<file path="src/rtl/muldiv_seq_pkg.sv">
// Shared encodings for the multiply/divide sequencer: request opcodes,
// sequencer states and the step mode of the iteration datapath.
package muldiv_seq_pkg;

  localparam int MD_WIDTH = 32;

  typedef enum logic [2:0] {
    MD_OP_MULT  = 3'd0,
    MD_OP_MULTU = 3'd1,
    MD_OP_DIV   = 3'd2,
    MD_OP_DIVU  = 3'd3,
    MD_OP_MTHI  = 3'd4,
    MD_OP_MTLO  = 3'd5
  } md_op_e;

  typedef enum logic [1:0] {
    MD_IDLE = 2'd0,
    MD_RUN  = 2'd1,
    MD_FIX  = 2'd2
  } md_state_e;

  typedef enum logic {
    MD_MODE_MUL = 1'b0,
    MD_MODE_DIV = 1'b1
  } md_mode_e;

endpackage

</file>
<file path="src/rtl/muldiv_seq_iter.sv">
// Single combinational step of the sequencer datapath.
// Multiply: part holds {upper accumulator, remaining multiplier bits}; add the
// multiplicand when the current multiplier LSB is set, then shift right.
// Divide: part holds {partial remainder, remaining dividend bits}; shift left
// one bit, subtract the divisor when it fits, and emit the quotient bit.
module muldiv_iter
  import muldiv_seq_pkg::*;
#(
  parameter int WIDTH = MD_WIDTH
) (
  input  logic               mode_i,
  input  logic [2*WIDTH-1:0] part_i,
  input  logic [WIDTH-1:0]   opnd_i,
  output logic [2*WIDTH-1:0] part_o,
  output logic               qbit_o
);

  logic [WIDTH:0]   sum;
  logic [WIDTH:0]   shifted;
  logic             fits;
  logic [WIDTH-1:0] rem_next;

  // One shift-add or restoring-subtract step, selected by mode.
  always_comb begin
    sum      = {1'b0, part_i[2*WIDTH-1:WIDTH]} + (part_i[0] ? {1'b0, opnd_i} : '0);
    shifted  = {part_i[2*WIDTH-1:WIDTH], part_i[WIDTH-1]};
    fits     = (shifted >= {1'b0, opnd_i});
    // The remainder after a successful subtract is below the divisor, so the
    // low WIDTH bits of the difference are exact.
    rem_next = fits ? (shifted[WIDTH-1:0] - opnd_i) : shifted[WIDTH-1:0];
    part_o   = {sum, part_i[WIDTH-1:1]};
    qbit_o   = 1'b0;
    if (mode_i == MD_MODE_DIV) begin
      part_o = {rem_next, part_i[WIDTH-2:0], 1'b0};
      qbit_o = fits;
    end
  end

endmodule

</file>
<file path="src/rtl/muldiv_seq.sv">
// Iterative multiply/divide sequencer owning the HI/LO register pair.
// Operands are reduced to magnitudes on accept, iterated 32 times through
// muldiv_iter, then sign-corrected and written to HI/LO in one fix-up cycle.
//
// state   | meaning
// MD_IDLE | waiting for a request; mthi/mtlo complete directly from here
// MD_RUN  | one multiply or divide step per cycle, 32 steps
// MD_FIX  | sign correction, HI/LO write, done pulse
module muldiv_seq
  import muldiv_seq_pkg::*;
#(
  parameter int WIDTH = MD_WIDTH
) (
  input  logic             clk_cpu_i,
  input  logic             reset_i,
  input  logic             start_i,
  input  logic [2:0]       op_i,
  input  logic [WIDTH-1:0] rs_i,
  input  logic [WIDTH-1:0] rt_i,
  input  logic             abort_i,
  input  logic             read_req_i,
  output logic             accept_o,
  output logic             busy_o,
  output logic             done_o,
  output logic             stall_o,
  output logic [WIDTH-1:0] hi_o,
  output logic [WIDTH-1:0] lo_o
);

  localparam int CNT_W = $clog2(WIDTH) + 1;

  md_state_e          state_q, state_d;
  logic [CNT_W-1:0]   cnt_q, cnt_d;
  logic [2*WIDTH-1:0] acc_q, acc_d;
  logic [WIDTH-1:0]   opnd_q, opnd_d;
  md_mode_e           mode_q, mode_d;
  logic               neg_res_q, neg_res_d;
  logic               neg_a_q, neg_a_d;
  logic               div0_q, div0_d;
  logic [WIDTH-1:0]   hi_q, hi_d;
  logic [WIDTH-1:0]   lo_q, lo_d;
  logic               busy_q, busy_d;
  logic               done_q, done_d;

  logic               signed_op;
  logic               rs_neg, rt_neg;
  logic [WIDTH-1:0]   rs_mag, rt_mag;
  logic [2*WIDTH-1:0] iter_part;
  logic               iter_qbit;
  logic [2*WIDTH-1:0] prod_fix;
  logic [WIDTH-1:0]   quo_fix, rem_fix;

  // Only mult/div look at operand signs; multu/divu treat them as magnitudes.
  assign signed_op = (op_i == MD_OP_MULT) || (op_i == MD_OP_DIV);
  assign rs_neg    = signed_op & rs_i[WIDTH-1];
  assign rt_neg    = signed_op & rt_i[WIDTH-1];
  assign rs_mag    = rs_neg ? -rs_i : rs_i;
  assign rt_mag    = rt_neg ? -rt_i : rt_i;

  assign prod_fix  = neg_res_q ? -acc_q : acc_q;
  assign quo_fix   = neg_res_q ? -acc_q[WIDTH-1:0] : acc_q[WIDTH-1:0];
  // Remainder follows the dividend's sign; for a zero divisor this also
  // rebuilds the raw dividend, since the remainder equals its magnitude.
  assign rem_fix   = neg_a_q ? -acc_q[2*WIDTH-1:WIDTH] : acc_q[2*WIDTH-1:WIDTH];

  muldiv_iter #(.WIDTH(WIDTH)) u_iter (
    .mode_i (mode_q),
    .part_i (acc_q),
    .opnd_i (opnd_q),
    .part_o (iter_part),
    .qbit_o (iter_qbit)
  );

  // Next-state, datapath and HI/LO update; abort overrides any in-flight work.
  always_comb begin
    state_d   = state_q;
    cnt_d     = cnt_q;
    acc_d     = acc_q;
    opnd_d    = opnd_q;
    mode_d    = mode_q;
    neg_res_d = neg_res_q;
    neg_a_d   = neg_a_q;
    div0_d    = div0_q;
    hi_d      = hi_q;
    lo_d      = lo_q;
    busy_d    = busy_q;
    done_d    = 1'b0;

    case (state_q)
      MD_IDLE: begin
        if (start_i && !abort_i) begin
          case (op_i)
            MD_OP_MULT, MD_OP_MULTU: begin
              state_d   = MD_RUN;
              busy_d    = 1'b1;
              cnt_d     = '0;
              mode_d    = MD_MODE_MUL;
              acc_d     = {{WIDTH{1'b0}}, rt_mag};
              opnd_d    = rs_mag;
              neg_res_d = rs_neg ^ rt_neg;
              neg_a_d   = rs_neg;
              div0_d    = 1'b0;
            end
            MD_OP_DIV, MD_OP_DIVU: begin
              state_d   = MD_RUN;
              busy_d    = 1'b1;
              cnt_d     = '0;
              mode_d    = MD_MODE_DIV;
              acc_d     = {{WIDTH{1'b0}}, rs_mag};
              opnd_d    = rt_mag;
              neg_res_d = rs_neg ^ rt_neg;
              neg_a_d   = rs_neg;
              div0_d    = (rt_i == '0);
            end
            MD_OP_MTHI: hi_d = rs_i;
            MD_OP_MTLO: lo_d = rs_i;
            default: ;
          endcase
        end
      end
      MD_RUN: begin
        acc_d = iter_part | {{(2*WIDTH-1){1'b0}}, iter_qbit};
        cnt_d = cnt_q + 1'b1;
        if (cnt_d == CNT_W'(WIDTH)) state_d = MD_FIX;
      end
      MD_FIX: begin
        state_d = MD_IDLE;
        busy_d  = 1'b0;
        done_d  = 1'b1;
        if (mode_q == MD_MODE_MUL) begin
          hi_d = prod_fix[2*WIDTH-1:WIDTH];
          lo_d = prod_fix[WIDTH-1:0];
        end else if (div0_q) begin
          hi_d = rem_fix;
          lo_d = '1;
        end else begin
          hi_d = rem_fix;
          lo_d = quo_fix;
        end
      end
      default: begin
        state_d = MD_IDLE;
        busy_d  = 1'b0;
      end
    endcase

    if (abort_i && (state_q != MD_IDLE)) begin
      state_d = MD_IDLE;
      busy_d  = 1'b0;
      done_d  = 1'b0;
      hi_d    = hi_q;
      lo_d    = lo_q;
    end
  end

  // State and datapath registers with synchronous reset.
  always_ff @(posedge clk_cpu_i) begin
    if (reset_i) begin
      state_q   <= MD_IDLE;
      cnt_q     <= '0;
      acc_q     <= '0;
      opnd_q    <= '0;
      mode_q    <= MD_MODE_MUL;
      neg_res_q <= 1'b0;
      neg_a_q   <= 1'b0;
      div0_q    <= 1'b0;
      hi_q      <= '0;
      lo_q      <= '0;
      busy_q    <= 1'b0;
      done_q    <= 1'b0;
    end else begin
      state_q   <= state_d;
      cnt_q     <= cnt_d;
      acc_q     <= acc_d;
      opnd_q    <= opnd_d;
      mode_q    <= mode_d;
      neg_res_q <= neg_res_d;
      neg_a_q   <= neg_a_d;
      div0_q    <= div0_d;
      hi_q      <= hi_d;
      lo_q      <= lo_d;
      busy_q    <= busy_d;
      done_q    <= done_d;
    end
  end

  // An abort in the same cycle cancels the request, so it is not accepted.
  assign accept_o = start_i & ~busy_q & ~abort_i;
  assign stall_o  = busy_q & (read_req_i | start_i);
  assign busy_o   = busy_q;
  assign done_o   = done_q;
  assign hi_o     = hi_q;
  assign lo_o     = lo_q;

endmodule

</file>
<file path="config.mk">
export PLATFORM = asap7
export DESIGN_NAME = muldiv_seq
export DESIGN_NICKNAME = d
export VERILOG_FILES = /design/src/rtl/muldiv_seq_pkg.sv /design/src/rtl/muldiv_seq_iter.sv /design/src/rtl/muldiv_seq.sv
export SDC_FILE = /design/constraint.sdc
export NUM_CORES = 1
export LEC_CHECK = 0
export BUFFER_PORTS_ARGS = -buffer_cell BUFx2_ASAP7_75t_R
export CORE_MARGIN = 2
export CORE_UTILIZATION = 25
export CORNER = WC
export DETAILED_ROUTE_END_ITERATION = 8
export MAX_ROUTING_LAYER = M5
export PLACE_DENSITY = 0.53
export SYNTH_ARGS = -nofsm -noshare
export SYNTH_HDL_FRONTEND = slang
export SYNTH_HIERARCHICAL = 1
export SYNTH_MINIMUM_KEEP_SIZE = 0
export SYNTH_SLANG_ARGS = --single-unit
</file>
<file path="constraint.sdc">
# times in ps, capacitances in fF
create_clock -name clk_cpu_i -period 1660 [get_ports clk_cpu_i]
set_input_delay 332 -clock clk_cpu_i [delete_from_list [all_inputs] [get_ports clk_cpu_i]]
set_output_delay 332 -clock clk_cpu_i [all_outputs]
set_load 10 [all_outputs]
</file>
# ---- Word level (Yosys, flattened, before mapping)
# Cells that the tools add are included.
dict set report totals {
  elab_cells 105
  register_bits 174
  inputBits 72
}
dict set report op_classes {
  eq_ne 14
  order_cmp 1
  bitwise_logic 12
  reduce_logical 23
  n_mux 35
  n_addsub 8
}
# cell count
set ops {}
lappend ops {{32-bit two-way mux} 13}
lappend ops {{64-bit one-hot mux with 2 select lines} 2}
lappend ops {{64-bit two-way mux} 3}
lappend ops {{32-bit one-hot mux with 2 select lines} 3}
lappend ops {{32-bit negation} 4}
lappend ops {{64-bit negation} 1}
lappend ops {{64-bit by 1-bit bitwise OR with 64-bit output} 1}
lappend ops {{32-bit by 33-bit adder with 33-bit output} 1}
lappend ops {{33-bit by 32-bit >= comparator with 1-bit output} 1}
lappend ops {{32-bit logical NOT} 1}
lappend ops {{32-bit subtractor} 1}
lappend ops {{3-bit AND reduction} 6}
lappend ops {{6-bit two-way mux} 2}
lappend ops {{6-bit one-hot mux with 2 select lines} 1}
lappend ops {{4-bit AND reduction} 2}
lappend ops {{2-bit nonzero test} 4}
lappend ops {{6-bit by 1-bit adder with 6-bit output (second input constant)} 1}
lappend ops {{3-bit by 2-bit equality test with 1-bit output (second input constant)} 2}
lappend ops {{3-bit equality test (second input constant)} 2}
lappend ops {{6-bit equality test (second input constant)} 1}
lappend ops {{2-bit two-way mux} 3}
lappend ops {{2-bit inequality test (second input constant)} 3}
lappend ops {{1-bit one-hot mux with 2 select lines} 3}
lappend ops {{2-bit OR reduction} 3}
lappend ops {{17 further kinds} 29}

# ---- Logic depth before layout (Yosys ltp)
# Gate-level depths: netlist (run 1).
dict set report depth {
  depth_word 7
  mapped_depth 20
  depth_no_buf 16
}

# ---- By module
# The synthesis (run 1) kept the hierarchy.
# module area_each_um2 n_inst seq_area_each_um2 cells_each
set by_module_without_submodules {}
lappend by_module_without_submodules {muldiv_seq 195.736 1 50.738 1636}
lappend by_module_without_submodules {muldiv_iter 103.343 1 0.000 968}

# ---- Worst setup path before layout (run 1)
# Ideal clock, no wire load.
dict set report synth_timing {
  path_type {register -> register}
  startpoint {reg acc_q[0]}
  endpoint {reg acc_q[59]}
  path_buffers 5
  required_ps 1631.9
  path_slack_ps 619.7
  arrival_ps 1012.2
  path_stages_with_launch 21
  synth_period_minus_slack_ps 1040.3
  cell_sequence {DFFHQNx1 > INVx1 > BUFx2 > BUFx2 > BUFx2 > BUFx2 > BUFx2 > NAND2x1 > FAx1 > MAJx2 > AO222x2 > AO32x1 > AO221x1 > AO21x1 > AOI221x1 > OA21x2 > OA211x2 > XNOR2x2 > AOI211x1 > AO32x1 > AND2x2}
}
dict set report synth_via {
  elab_chain_len 5
}
# element line
set synth_lines {}
lappend synth_lines {{from (decl)} muldiv_seq.sv:34} ;# logic [2*WIDTH-1:0] acc_q, acc_d;
lappend synth_lines {{from (signal assigned)} muldiv_seq.sv:161} ;# acc_q <= '0;
lappend synth_lines {{from (signal assigned)} muldiv_seq.sv:174} ;# acc_q <= acc_d;
lappend synth_lines {{32-bit two-way mux} muldiv_seq_iter.sv:25} ;# sum = {1'b0, part_i[2*WIDTH-1:WIDTH]} + (part_i[0] ? {1'b0, opnd_i} : '0);
lappend synth_lines {{32-bit by 33-bit adder with 33-bit output} muldiv_seq_iter.sv:25}
lappend synth_lines {{64-bit two-way mux} muldiv_seq_iter.sv:33} ;# if (mode_i == MD_MODE_DIV) begin
lappend synth_lines {{named net iter_part[59]} muldiv_seq.sv:48} ;# logic [2*WIDTH-1:0] iter_part;
lappend synth_lines {{64-bit by 1-bit bitwise OR with 64-bit output} muldiv_seq.sv:122} ;# acc_d = iter_part | {{(2*WIDTH-1){1'b0}}, iter_qbit};
lappend synth_lines {{64-bit one-hot mux with 2 select lines} muldiv_seq.sv:89} ;# case (state_q)
# The timed path passes the listed nets, and every way through them passes these cells.
# A chain may end at the register's enable or synchronous reset.

# ---- Final worst setup path (run 1)
dict set report layout_timing {
  startpoint {reg acc_q[0]}
  endpoint {reg acc_q[61]}
}
# Same word-level chain as after synthesis.

==> results of run 1 <==
==> cells by family (layout without fill, tap and decap cells) <==
logic type | Yosys count | count (layout) | synth area share, %
buf+inv | 493 | 474 | 9.66
flops | 174 | 174 | 17.0
fa+ha+maj | 48 | 48 | 2.15
simple gates | 874 | 874 | 27.2
xor+xnor | 244 | 244 | 13.2
compound gates | 771 | 771 | 30.8
==> final timing paths <==
| check | endpoint | cells after the start | slack, ps | start |
|---|---|---|---|---|
| worst max-delay path | acc_q[61] | 16 | 684 | acc_q[0] |
| worst min-delay path | lo_o[14] | 1 | 86 | lo_o[14] |
| worst max register to register | acc_q[61] | 16 | 684 | acc_q[0] |
| worst min register to register | lo_o[14] | 1 | 86 | lo_o[14] |
==> critical path, cell delays in order, from the launching register on <==
cell	delay (ps)
DFFHQNx1	112
INVx3	82
AND2x2	69
NAND2x1	27
FAx1	66
MAJx2	58
AO222x2	66
AO32x1	59
AO221x1	64
AO32x1	64
AO21x1	54
AND4x1	42
OA21x2	38
OR3x1	44
OA21x2	28
AO32x1	47
AND2x2	31
==> routing by layer <==
| metal | GRT usage [%] | share of wire, % |
|---|---|---|
| M4 | 2.49 | 9.9 |
| M2 | 19.4 | 41 |
| M5 | 1.83 | 2.9 |
| M3 | 15.4 | 46 |
| M7 | - | 0 |
| M6 | - | 0 |
==> metrics by stage <==
stage / util [%] / cells / hold slack [ps]
6_report: 26.4 / 2903 / 85.9
4_1_cts: 26.4 / 2903 / 87.3
3_3_place_gp: 25.7 / 2872 / 85.8
2_1_floorplan: - / 2604 / 80.7
3_5_place_dp: 25.7 / 2872 / 86.8
5_1_grt: 26.4 / 2903 / 92.3
==> sequential cells by signal (all words and copies together), names as in the netlist <==
| register | count |
|---|---|
| neg_res_q | 1 |
| acc_q | 64 |
| div0_q | 1 |
| hi_o | 32 |
| done_o | 1 |
| opnd_q | 32 |
| lo_o | 32 |
| busy_o | 1 |
| mode_q | 1 |
| cnt_q | 6 |
| neg_a_q | 1 |
| state_q | 2 |
==> power groups by stage <==
stage               registers, mW  clock network (mW)  logic, mW
floorplan                   0.108                   0      0.104
global placement            0.109                   0      0.121
detailed placement          0.109                   0      0.121
CTS                         0.106               0.114      0.122
global route                0.106               0.118      0.127
finish                      0.106               0.114      0.123
==> layout by cell type, fill, tap and decap left out, types with 44 or more instances in the layout <==
master,synthesis,routed
AND2x2,272,272
AND3x1,118,118
AND4x1,91,91
AO21x1,214,213
AO221x1,53,53
AO32x1,79,79
AOI21x1,56,56
BUFx2,198,165
DFFHQNx1,174,172
INVx1,270,265
MAJx2,46,46
NAND2x1,95,95
NOR2x1,69,69
OA211x2,55,55
OA21x2,148,148
OR2x2,48,48
OR3x1,73,73
XNOR2x2,178,178
XOR2x2,44,44
==> area by class of cell <==
cell class                      instances  area (um2)  area share [%]
Multi-Input combinational cell       1937         219            70.2
Inverter                              271        12.0            3.84
Timing Repair Buffer                  172        12.8            4.08
Tap cell                              318        9.27            2.97
Clock buffer                           21        6.27            2.01
Sequential cell                       174        50.8            16.2
Clock inverter                         10        1.92           0.616
==> impl_results.md, run 1 <==
- DR vias: 25200
- First-pass GRT wire length: between 10000 and 15000 um
- Seq/Total Area, Yosys: approximately 17%
- Filler cells: 5455
- Synth top area cells: DFFHQNx1, XNOR2x2, AND2x2
- GRT Total Usage: 10.5%
- Fin crit share: between 50% and 60%
- Post-synthesis cell type count: 54
- Ys flop type: DFFHQNx1
- # IOs: 140
- Core area: 1180 um2
- Worst rel slew slack: between 10% and 20%
- Clock Path Buffers: 2
- Drt wl/cell: approximately 3.6 um
- Synth async-reset ratio: 0%
- Die area: between 1000 and 1500 um2
- WL M3: about 4800 um
- Routability cong.: 0.721
- Clock share of power: between 30% and 40%
- WP data required: 1771 ps
- Switching Fraction: 33.4%
- Worst-path fanout max: between 40 and 50
- CTS tree: built
- DPL Wire Length: slightly above 8000 um
- Switching power: roughly 110 uW
- Leading area contributor after synthesis: DFFHQNx1
- Vias per std cell: approximately 8.7
- Synth warn: 33
- Final antenna-violating net count: 0
- Row count: roughly 130
- Synth Register Bits: roughly 170
- Hold buffer count at cts: 0
- CP startpoint kind: flip-flop
- Tightest Hold Check Type: reg2reg
- Final hold violations: 0
- Setup-failing EPs final: 0
- 1st-iter DRT viols: 665
- Pwr per Cell Area: approximately 1100 nW/um2
- Cells after Synth: roughly 2600
- Min cycle time layout: 976 ps
- Pwr Total: ~340 uW
- Peak supply drop: a little over 0.0008 V
- Area Overhead vs Synth: 4.48%
- Fin Setup TNS: 0 ps
- Root Buffer Master: BUFx8
- Share of layout cells above drive strength 1: 42.0%
- TritonCTS Buffers: 17
- Detail Route M4 WL: ~1000 um
- Post-Syn Nets: ~2700
- Comb power frac: a little over a third
- Synthesized area per cell: roughly 0.11 um2
- Top-count cell post-synth: AND2x2
- Post-Route WL: 10400 um
- DRC Markers: 0
- Pleak: between 4000 and 5000 nW
- Actual slew at the worst max-slew pin: 264 ps
- 1st-pass router iterations: 6
- RSZ-0062 raised after global routing: no
- Pre-CTS WS: about 690 ps
- H-tree depth: 4
- Synthesized area: approximately 300 um2
- P_int: roughly 220 uW
- Total of max-cap violations: 0
- Pins Over Slew Limit: 0
- Vias in the first global route: between 20000 and 25000
- Worst skew pair latency: ~120 ps
- Status: finished, final reports clean
- Wire length on M2: 4260 um
- Smallest setup slack after layout: roughly 680 ps
- Fmax: a little over 1 GHz
- Synth top area share: approximately 17%
- CP arrival: between 1000 and 1500 ps
- Die Y: 38.6 um
- Final instance area: about 310 um2
- Synth cell count leaders: AND2x2, INVx1, AO21x1
- TritonCTS Sinks: ~170
- Clk pin slew, worst setup/hold paths: 21 ps
- Die Width: 38.6 um
- Largest net degree at the start of global routing: 65
- Reg power frac: between 30 and 40%
- Ant. Diodes: 0
- Post-CTS resize count: 0
- Crit path kind: reg2reg
- CP endpoint kind: flip-flop
- Nets: 2647
- Worst Clk Skew: 12.4 ps
- Gr ovfl total: 0
- Postcts setup bufs: 0
- Area after DPL: 304 um2
- # port buffers: ~140
- Initial Util: ~25%
(Power assumes the default switching activity.)
==> run 2, diff against run 1 <==
clock period = 1000 ps   (was 1660 ps; I/O delays follow)
==> run 2 against run 1 <==
Cell count increased by 0.93%. Largest cell class unchanged. Count of clock-buffer cells in the layout unchanged. Fmax increased by 9.2%. Via count increased by 1.6%. Largest power group unchanged. Sequential share of layout area decreased by 0.14 points. Wire length increased by 2.2%. Global-route usage increased by 0.21 points. Power increased by 68%. Critical path depth unchanged. Clock skew increased by 1.3 ps. First-iteration DRC count increased by 1.1%. Core utilization increased by 0.22 points.
==> impl_results.md, run 2 (synthesis gave the netlist of run 1 again) <==
- Commonest cells after routing, fill and taps aside: AND2x2, INVx1, AO21x1, BUFx2, XNOR2x2
- Final antenna-violating net count: 0 (unchanged)
- RSZ-0062 raised after global routing: no
- Pre-CTS WS: 126 ps (-565 ps)
- Worst rel slew slack: 15.2% (-2.4 points)
- Min cycle time layout: 894 ps (-82.4 ps)
- Area Overhead vs Synth: 5.36%
- Setup-failing EPs final: 0 (unchanged)
- Clk pin slew, worst setup/hold paths: 23 ps (about the same)
- Die area: 1490 um2 (unchanged)
- Core area: 1180 um2 (unchanged)
- Initial Util: 25.3% (unchanged)
- Final hold violations: 0 (unchanged)
- DPL Wire Length: 8440 um (+2.5%)
- TritonCTS Buffers: 17 (unchanged)
- DRC Markers: 0 (unchanged)
- Largest net degree at the start of global routing: 88 (+35%)
- Worst-path fanout max: 6 (-87%)
- Crit path top cell by count: AO32x1
- Nets: 2673 (+0.98%)
- Row count: 127 (unchanged)
- Fin Setup TNS: 0 ps (unchanged)
- WP data required: 1110 ps (-661 ps)
- Hold buffer count at cts: 0 (unchanged)
- Slowest cell delay on critical path: 112 ps (about the same)
- Filler cells: 5442 (-0.24%)
- Worst skew pair latency: 125 ps (about the same)
- Die Y: 38.6 um (unchanged)
- Root Buffer Master: BUFx8
- Share of layout cells above drive strength 1: 42.6% (+0.60 points)
- Vias in the first global route: 21100 (+0.53%)
- Tightest Hold Check Type: reg2reg
- Critical-path cell list: INVx3, AND2x2, NAND2x1, FAx1, MAJx2, AO222x2, AO32x1, AO221x1, AO32x1, AO21x1, AND4x1, OA21x2, OR3x1, OA21x2, AO32x1, AND2x2
- Fmax: 1.12 GHz (+9.2%)
- Post-CTS resize count: 0 (unchanged)
- Post-Route WL: 10600 um (+2.2%)
- GRT Total Usage: 10.7% (+0.21 points)
- Pins Over Slew Limit: 0 (unchanged)
- Drt wl/cell: 3.61 um (+1.2%)
- Buffers plus inverters on the worst setup path: 1 (unchanged)
- Peak supply drop: 0.00111 V (+35%)
- DR vias: 25600 (+1.6%)
- CTS tree: built
- CP max stage cell: DFFHQNx1
- Gr ovfl total: 0 (unchanged)
- 1st-iter DRT viols: 672 (+1.1%)
- H-tree depth: 4 (unchanged)
- Crit path max-delay family: compound AO/OA/AOI/OAI gates
- CP endpoint kind: flip-flop
- Smallest setup slack after layout: 106 ps (-578 ps)
- Total of max-cap violations: 0 (unchanged)
- Status: finished, final reports clean
- Routability cong.: 0.699 (-3.1%)
- CP arrival: 1004 ps (-84 ps)
- Pwr per Cell Area: 1820 nW/um2 (+66%)
- Fin util: 26.6% (+0.22 points)
- 1st-pass router iterations: 4 (-2)
- Ant. Diodes: 0 (unchanged)
- Reg with most FFs: acc_q
- Actual slew at the worst max-slew pin: 271 ps (+7.65 ps)
- Die Width: 38.6 um (unchanged)
- CP startpoint kind: flip-flop
- Pleak: 4630 nW (+1.4%)
- Worst Clk Skew: 13.7 ps (+1.29 ps)
- Clock Path Buffers: 2 (unchanged)
- Commonest non-fill, non-tap cell in the layout: AND2x2
- # port buffers: 139 (unchanged)
- First-pass GRT wire length: 14700 um (+1.8%)
- TritonCTS Sinks: 174 (unchanged)
- Fin crit share: 89.4% (+31 points)
- Postcts setup bufs: 0 (unchanged)
- Crit path kind: reg2reg
- Max FFs per register: 64 (unchanged)
- Vias per std cell: 8.74 (+0.67%)
- # IOs: 140 (unchanged)
-- run 2: power breakdown --
group	switching, mW	internal [mW]
Clock	0.0814	0.115
Sequential	0.00548	0.170
Combinational	0.108	0.0908
-- run 2: layout make-up --
class	instances	area [um2]	area share [%]
clock buffer	21	6.37	2.02
clock inverter	11	2.49	0.791
multi-input combinational	1937	219	69.6
timing repair buffer	198	14.7	4.67
sequential	174	50.8	16.1
tap	318	9.27	2.94
inverter	271	12.0	3.81
-- run 2: final timing paths --
path / startpoint / end / cells past startpoint / slack, ps
worst min-delay path: lo_o[14] / lo_o[14] / 1 / 88
worst max register to register: acc_q[0] / acc_q[61] / 16 / 106
worst max-delay path: acc_q[0] / acc_q[61] / 16 / 106
worst min register to register: lo_o[14] / lo_o[14] / 1 / 88
-- run 2: metrics by stage --
| stage | instance area, um2 | total power [mW] | cells | hold WS (ps) |
|---|---|---|---|---|
| 3_3_place_gp | 306 | 0.381 | 2898 | 87.2 |
| 6_report | 315 | 0.575 | 2930 | 87.8 |
| 2_1_floorplan | 299 | 0.348 | 2604 | 80.7 |
| 3_5_place_dp | 306 | 0.381 | 2898 | 86.8 |
| 5_1_grt | 315 | 0.588 | 2930 | 92.3 |
| 4_1_cts | 315 | 0.574 | 2930 | 88.4 |
-- run 2: per-layer routing --
metal	global-route usage (%)	wire (um)	vias to the layer above
M1	-	-	9220
M2	19.9	4360	14600
M3	15.7	4870	1674
M4	2.46	1050	131
M5	1.87	302	0
M6	-	0	0
M7	-	0	-
==> run 3, diff against run 2 <==
CORE_UTILIZATION = 40   (was 25)
CTS_BUF_LIST = BUFx8_ASAP7_75t_R   (was unset)
PLACE_DENSITY = 0.7   (was 0.53)
==> run 3 against run 2 <==
Power decreased by 13%. Clock power decreased by 37%. Die area decreased by 34%. First-iteration DRC count increased by 20%. Core utilization increased by 15 points. Sequential power about the same. Sequential cell count unchanged. Fmax decreased by 1.1%. Cell area decreased by 2.1%.
==> impl_results.md, run 3 (synthesis gave the netlist of run 1 again) <==
- Pwr per Cell Area: 1620 nW/um2 (-11%)
- Root Buffer Master: BUFx8
- Vias in the first global route: 21700 (+2.8%)
- CP arrival: 981 ps (-22 ps)
- Tightest Hold Check Type: reg2reg
- Pleak: 4520 nW (-2.3%)
- Status: finished, final reports clean
- DPL Wire Length: 7300 um (-13%)
- Filler cells: 3537 (-35%)
- Largest net degree at the start of global routing: 88 (unchanged)
- Die Y: 31.3 um (-19%)
- Peak supply drop: 0.00158 V (+41%)
- Fin crit share: 90.4% (+1.0 points)
- Pins Over Slew Limit: 0 (unchanged)
- Worst hold start: lo_o[14]
- Drt wl/cell: 3.21 um (-11%)
- Die Width: 31.3 um (-19%)
- Reg2reg path depth: 14 (-2)
- Worst-path fanout max: 27 (+21)
- Reg-to-Reg End: acc_q[0]
- Reg with most FFs: acc_q
- Reg2reg setup slack: 96 ps (-10 ps)
- # port buffers: 139 (unchanged)
- Clk pin slew, worst setup/hold paths: 30 ps (+8 ps)
- Clock Path Buffers: 2 (unchanged)
- Worst rel slew slack: 17.7% (+2.5 points)
- Wire length on M2: 3230 um (-26%)
- WL M3: 4200 um (-14%)
- CP startpoint kind: flip-flop
- Post-CTS resize count: 0 (unchanged)
- CP endpoint kind: flip-flop
- Ant. Diodes: 0 (unchanged)
- Setup-failing EPs final: 0 (unchanged)
- Commonest non-fill, non-tap cell in the layout: AND2x2
- Commonest cells after routing, fill and taps aside: AND2x2, INVx1, AO21x1, XNOR2x2, BUFx2
- Hold buffer count at cts: 0 (unchanged)
- CTS tree: built
- Worst skew pair latency: 100 ps (-25 ps)
- Post-Route WL: 9160 um (-13%)
- Gr ovfl total: 0 (unchanged)
- Worst Clk Skew: 9.07 ps (-4.60 ps)
- 1st-pass router iterations: 4 (unchanged)
- RSZ-0062 raised after global routing: no
- Reg2reg start: acc_q[34]
- Nets: 2660 (-0.49%)
- Placed Cells: 2818 (-2.8%)
- Share of layout cells above drive strength 1: 42.2% (-0.33 points)
- 1st-iter DRT viols: 806 (+20%)
- Final antenna-violating net count: 0 (unchanged)
- Detail Route M4 WL: 1330 um (+27%)
- End point of the worst hold path: lo_o[14]
- GRT Total Usage: 14.0% (+3.3 points)
- Hold slack: 87.2 ps (-0.538 ps)
- Total of max-cap violations: 0 (unchanged)
- Die area: 982 um2 (-34%)
- Fin Setup TNS: 0 ps (unchanged)
- Vias per std cell: 9.03 (+3.3%)
- Finished Layout Cells: 2850 (-2.7%)
- Min cycle time layout: 904 ps (+10.2 ps)
- TritonCTS Buffers: 17 (unchanged)
- Hold Path Stages: 1 (unchanged)
- Final hold violations: 0 (unchanged)
- Initial Util: 40.6% (+15 points)
- Routability cong.: 0.724 (+3.6%)
- Max layer used: M5
- Actual slew at the worst max-slew pin: 263 ps (-8.00 ps)
- TritonCTS Sinks: 174 (unchanged)
- Max FFs per register: 64 (unchanged)
- Pwr Total: 498 uW (-13%)
- # IOs: 140 (unchanged)
- H-tree depth: 4 (unchanged)
- Fin util: 41.9% (+15 points)
- DR vias: 25700 (+0.51%)
- Area Overhead vs Synth: 3.14%
- Crit path kind: reg2reg
- Row count: 100 (-21%)
- DRC Markers: 0 (unchanged)
- First-pass GRT wire length: 13100 um (-10%)
- WP data required: 1077 ps (-33 ps)
- Postcts setup bufs: 0 (unchanged)
- Core area: 736 um2 (-38%)
- Fmax: 1.11 GHz (-1.1%)
==> run 3: cell types whose count changed in the layout (fill, tap and decap cells not counted), sizes merged <==
cell / previous run / this run
INV: 276 / 281
CKINVDC: 6 / 3
BUF: 219 / 204
==> run 3: power by group <==
part / leakage (nW) / switching [mW] / internal, mW
Combinational: 3990 / 0.106 / 0.0906
Clock: 84.5 / 0.0666 / 0.0568
Sequential: 446 / 0.00527 / 0.169
Total: 4520 / 0.178 / 0.316
==> run 3: worst max path at each step <==
| stage | from | endpoint | slack, ps | depth (start not counted) |
|---|---|---|---|---|
| finish | acc_q[34] | acc_q[0] | 96 | 14 |
| global route | acc_q[34] | acc_q[0] | 76 | 14 |
| CTS | acc_q[34] | acc_q[0] | 109 | 14 |
| detailed placement | acc_q[34] | acc_q[0] | 108 | 14 |
| global placement | acc_q[34] | acc_q[0] | 117 | 14 |
| floorplan | acc_q[0] | acc_q[59] | 4 | 20 |
==> run 3: routing by layer <==
metal  track usage [%]  up-vias
M7                   -        -
M2                25.2    13900
M6                   -        0
M5                3.22        0
M3                20.6     2372
M4                3.36      239
M1                   -     9202
==> run 3: worst max-delay path, cell delays in order, from the launching register on <==
cell and delay [ps]:
DFFHQNx1 126, INVx1 105, XNOR2x2 67, AND4x1 52, AND5x1 63, AND4x1 46, AO221x1 41, OA21x2 37
NOR2x2 59, NAND2x2 106, AND2x2 56, OR3x1 24, OA211x2 38, AO21x1 24, AND2x2 30
==> run 3: area by class of cell <==
cell class	instances	area, um2	area share [%]
Tap cell	251	7.32	2.37
Clock buffer	19	3.32	1.08
Multi-Input combinational cell	1937	219	71.1
Timing Repair Buffer	185	13.7	4.43
Sequential cell	174	50.8	16.5
Inverter	271	12.0	3.89
Clock inverter	13	1.94	0.629
==> run 3: per-stage QoR <==
stage                     cell area (um2)  setup WS [ps]
after floorplan                       299           4.27
after global placement                303            117
after detailed placement              303            108
after CTS                             308            109
after global routing                  308           75.7
final                                 308           95.7
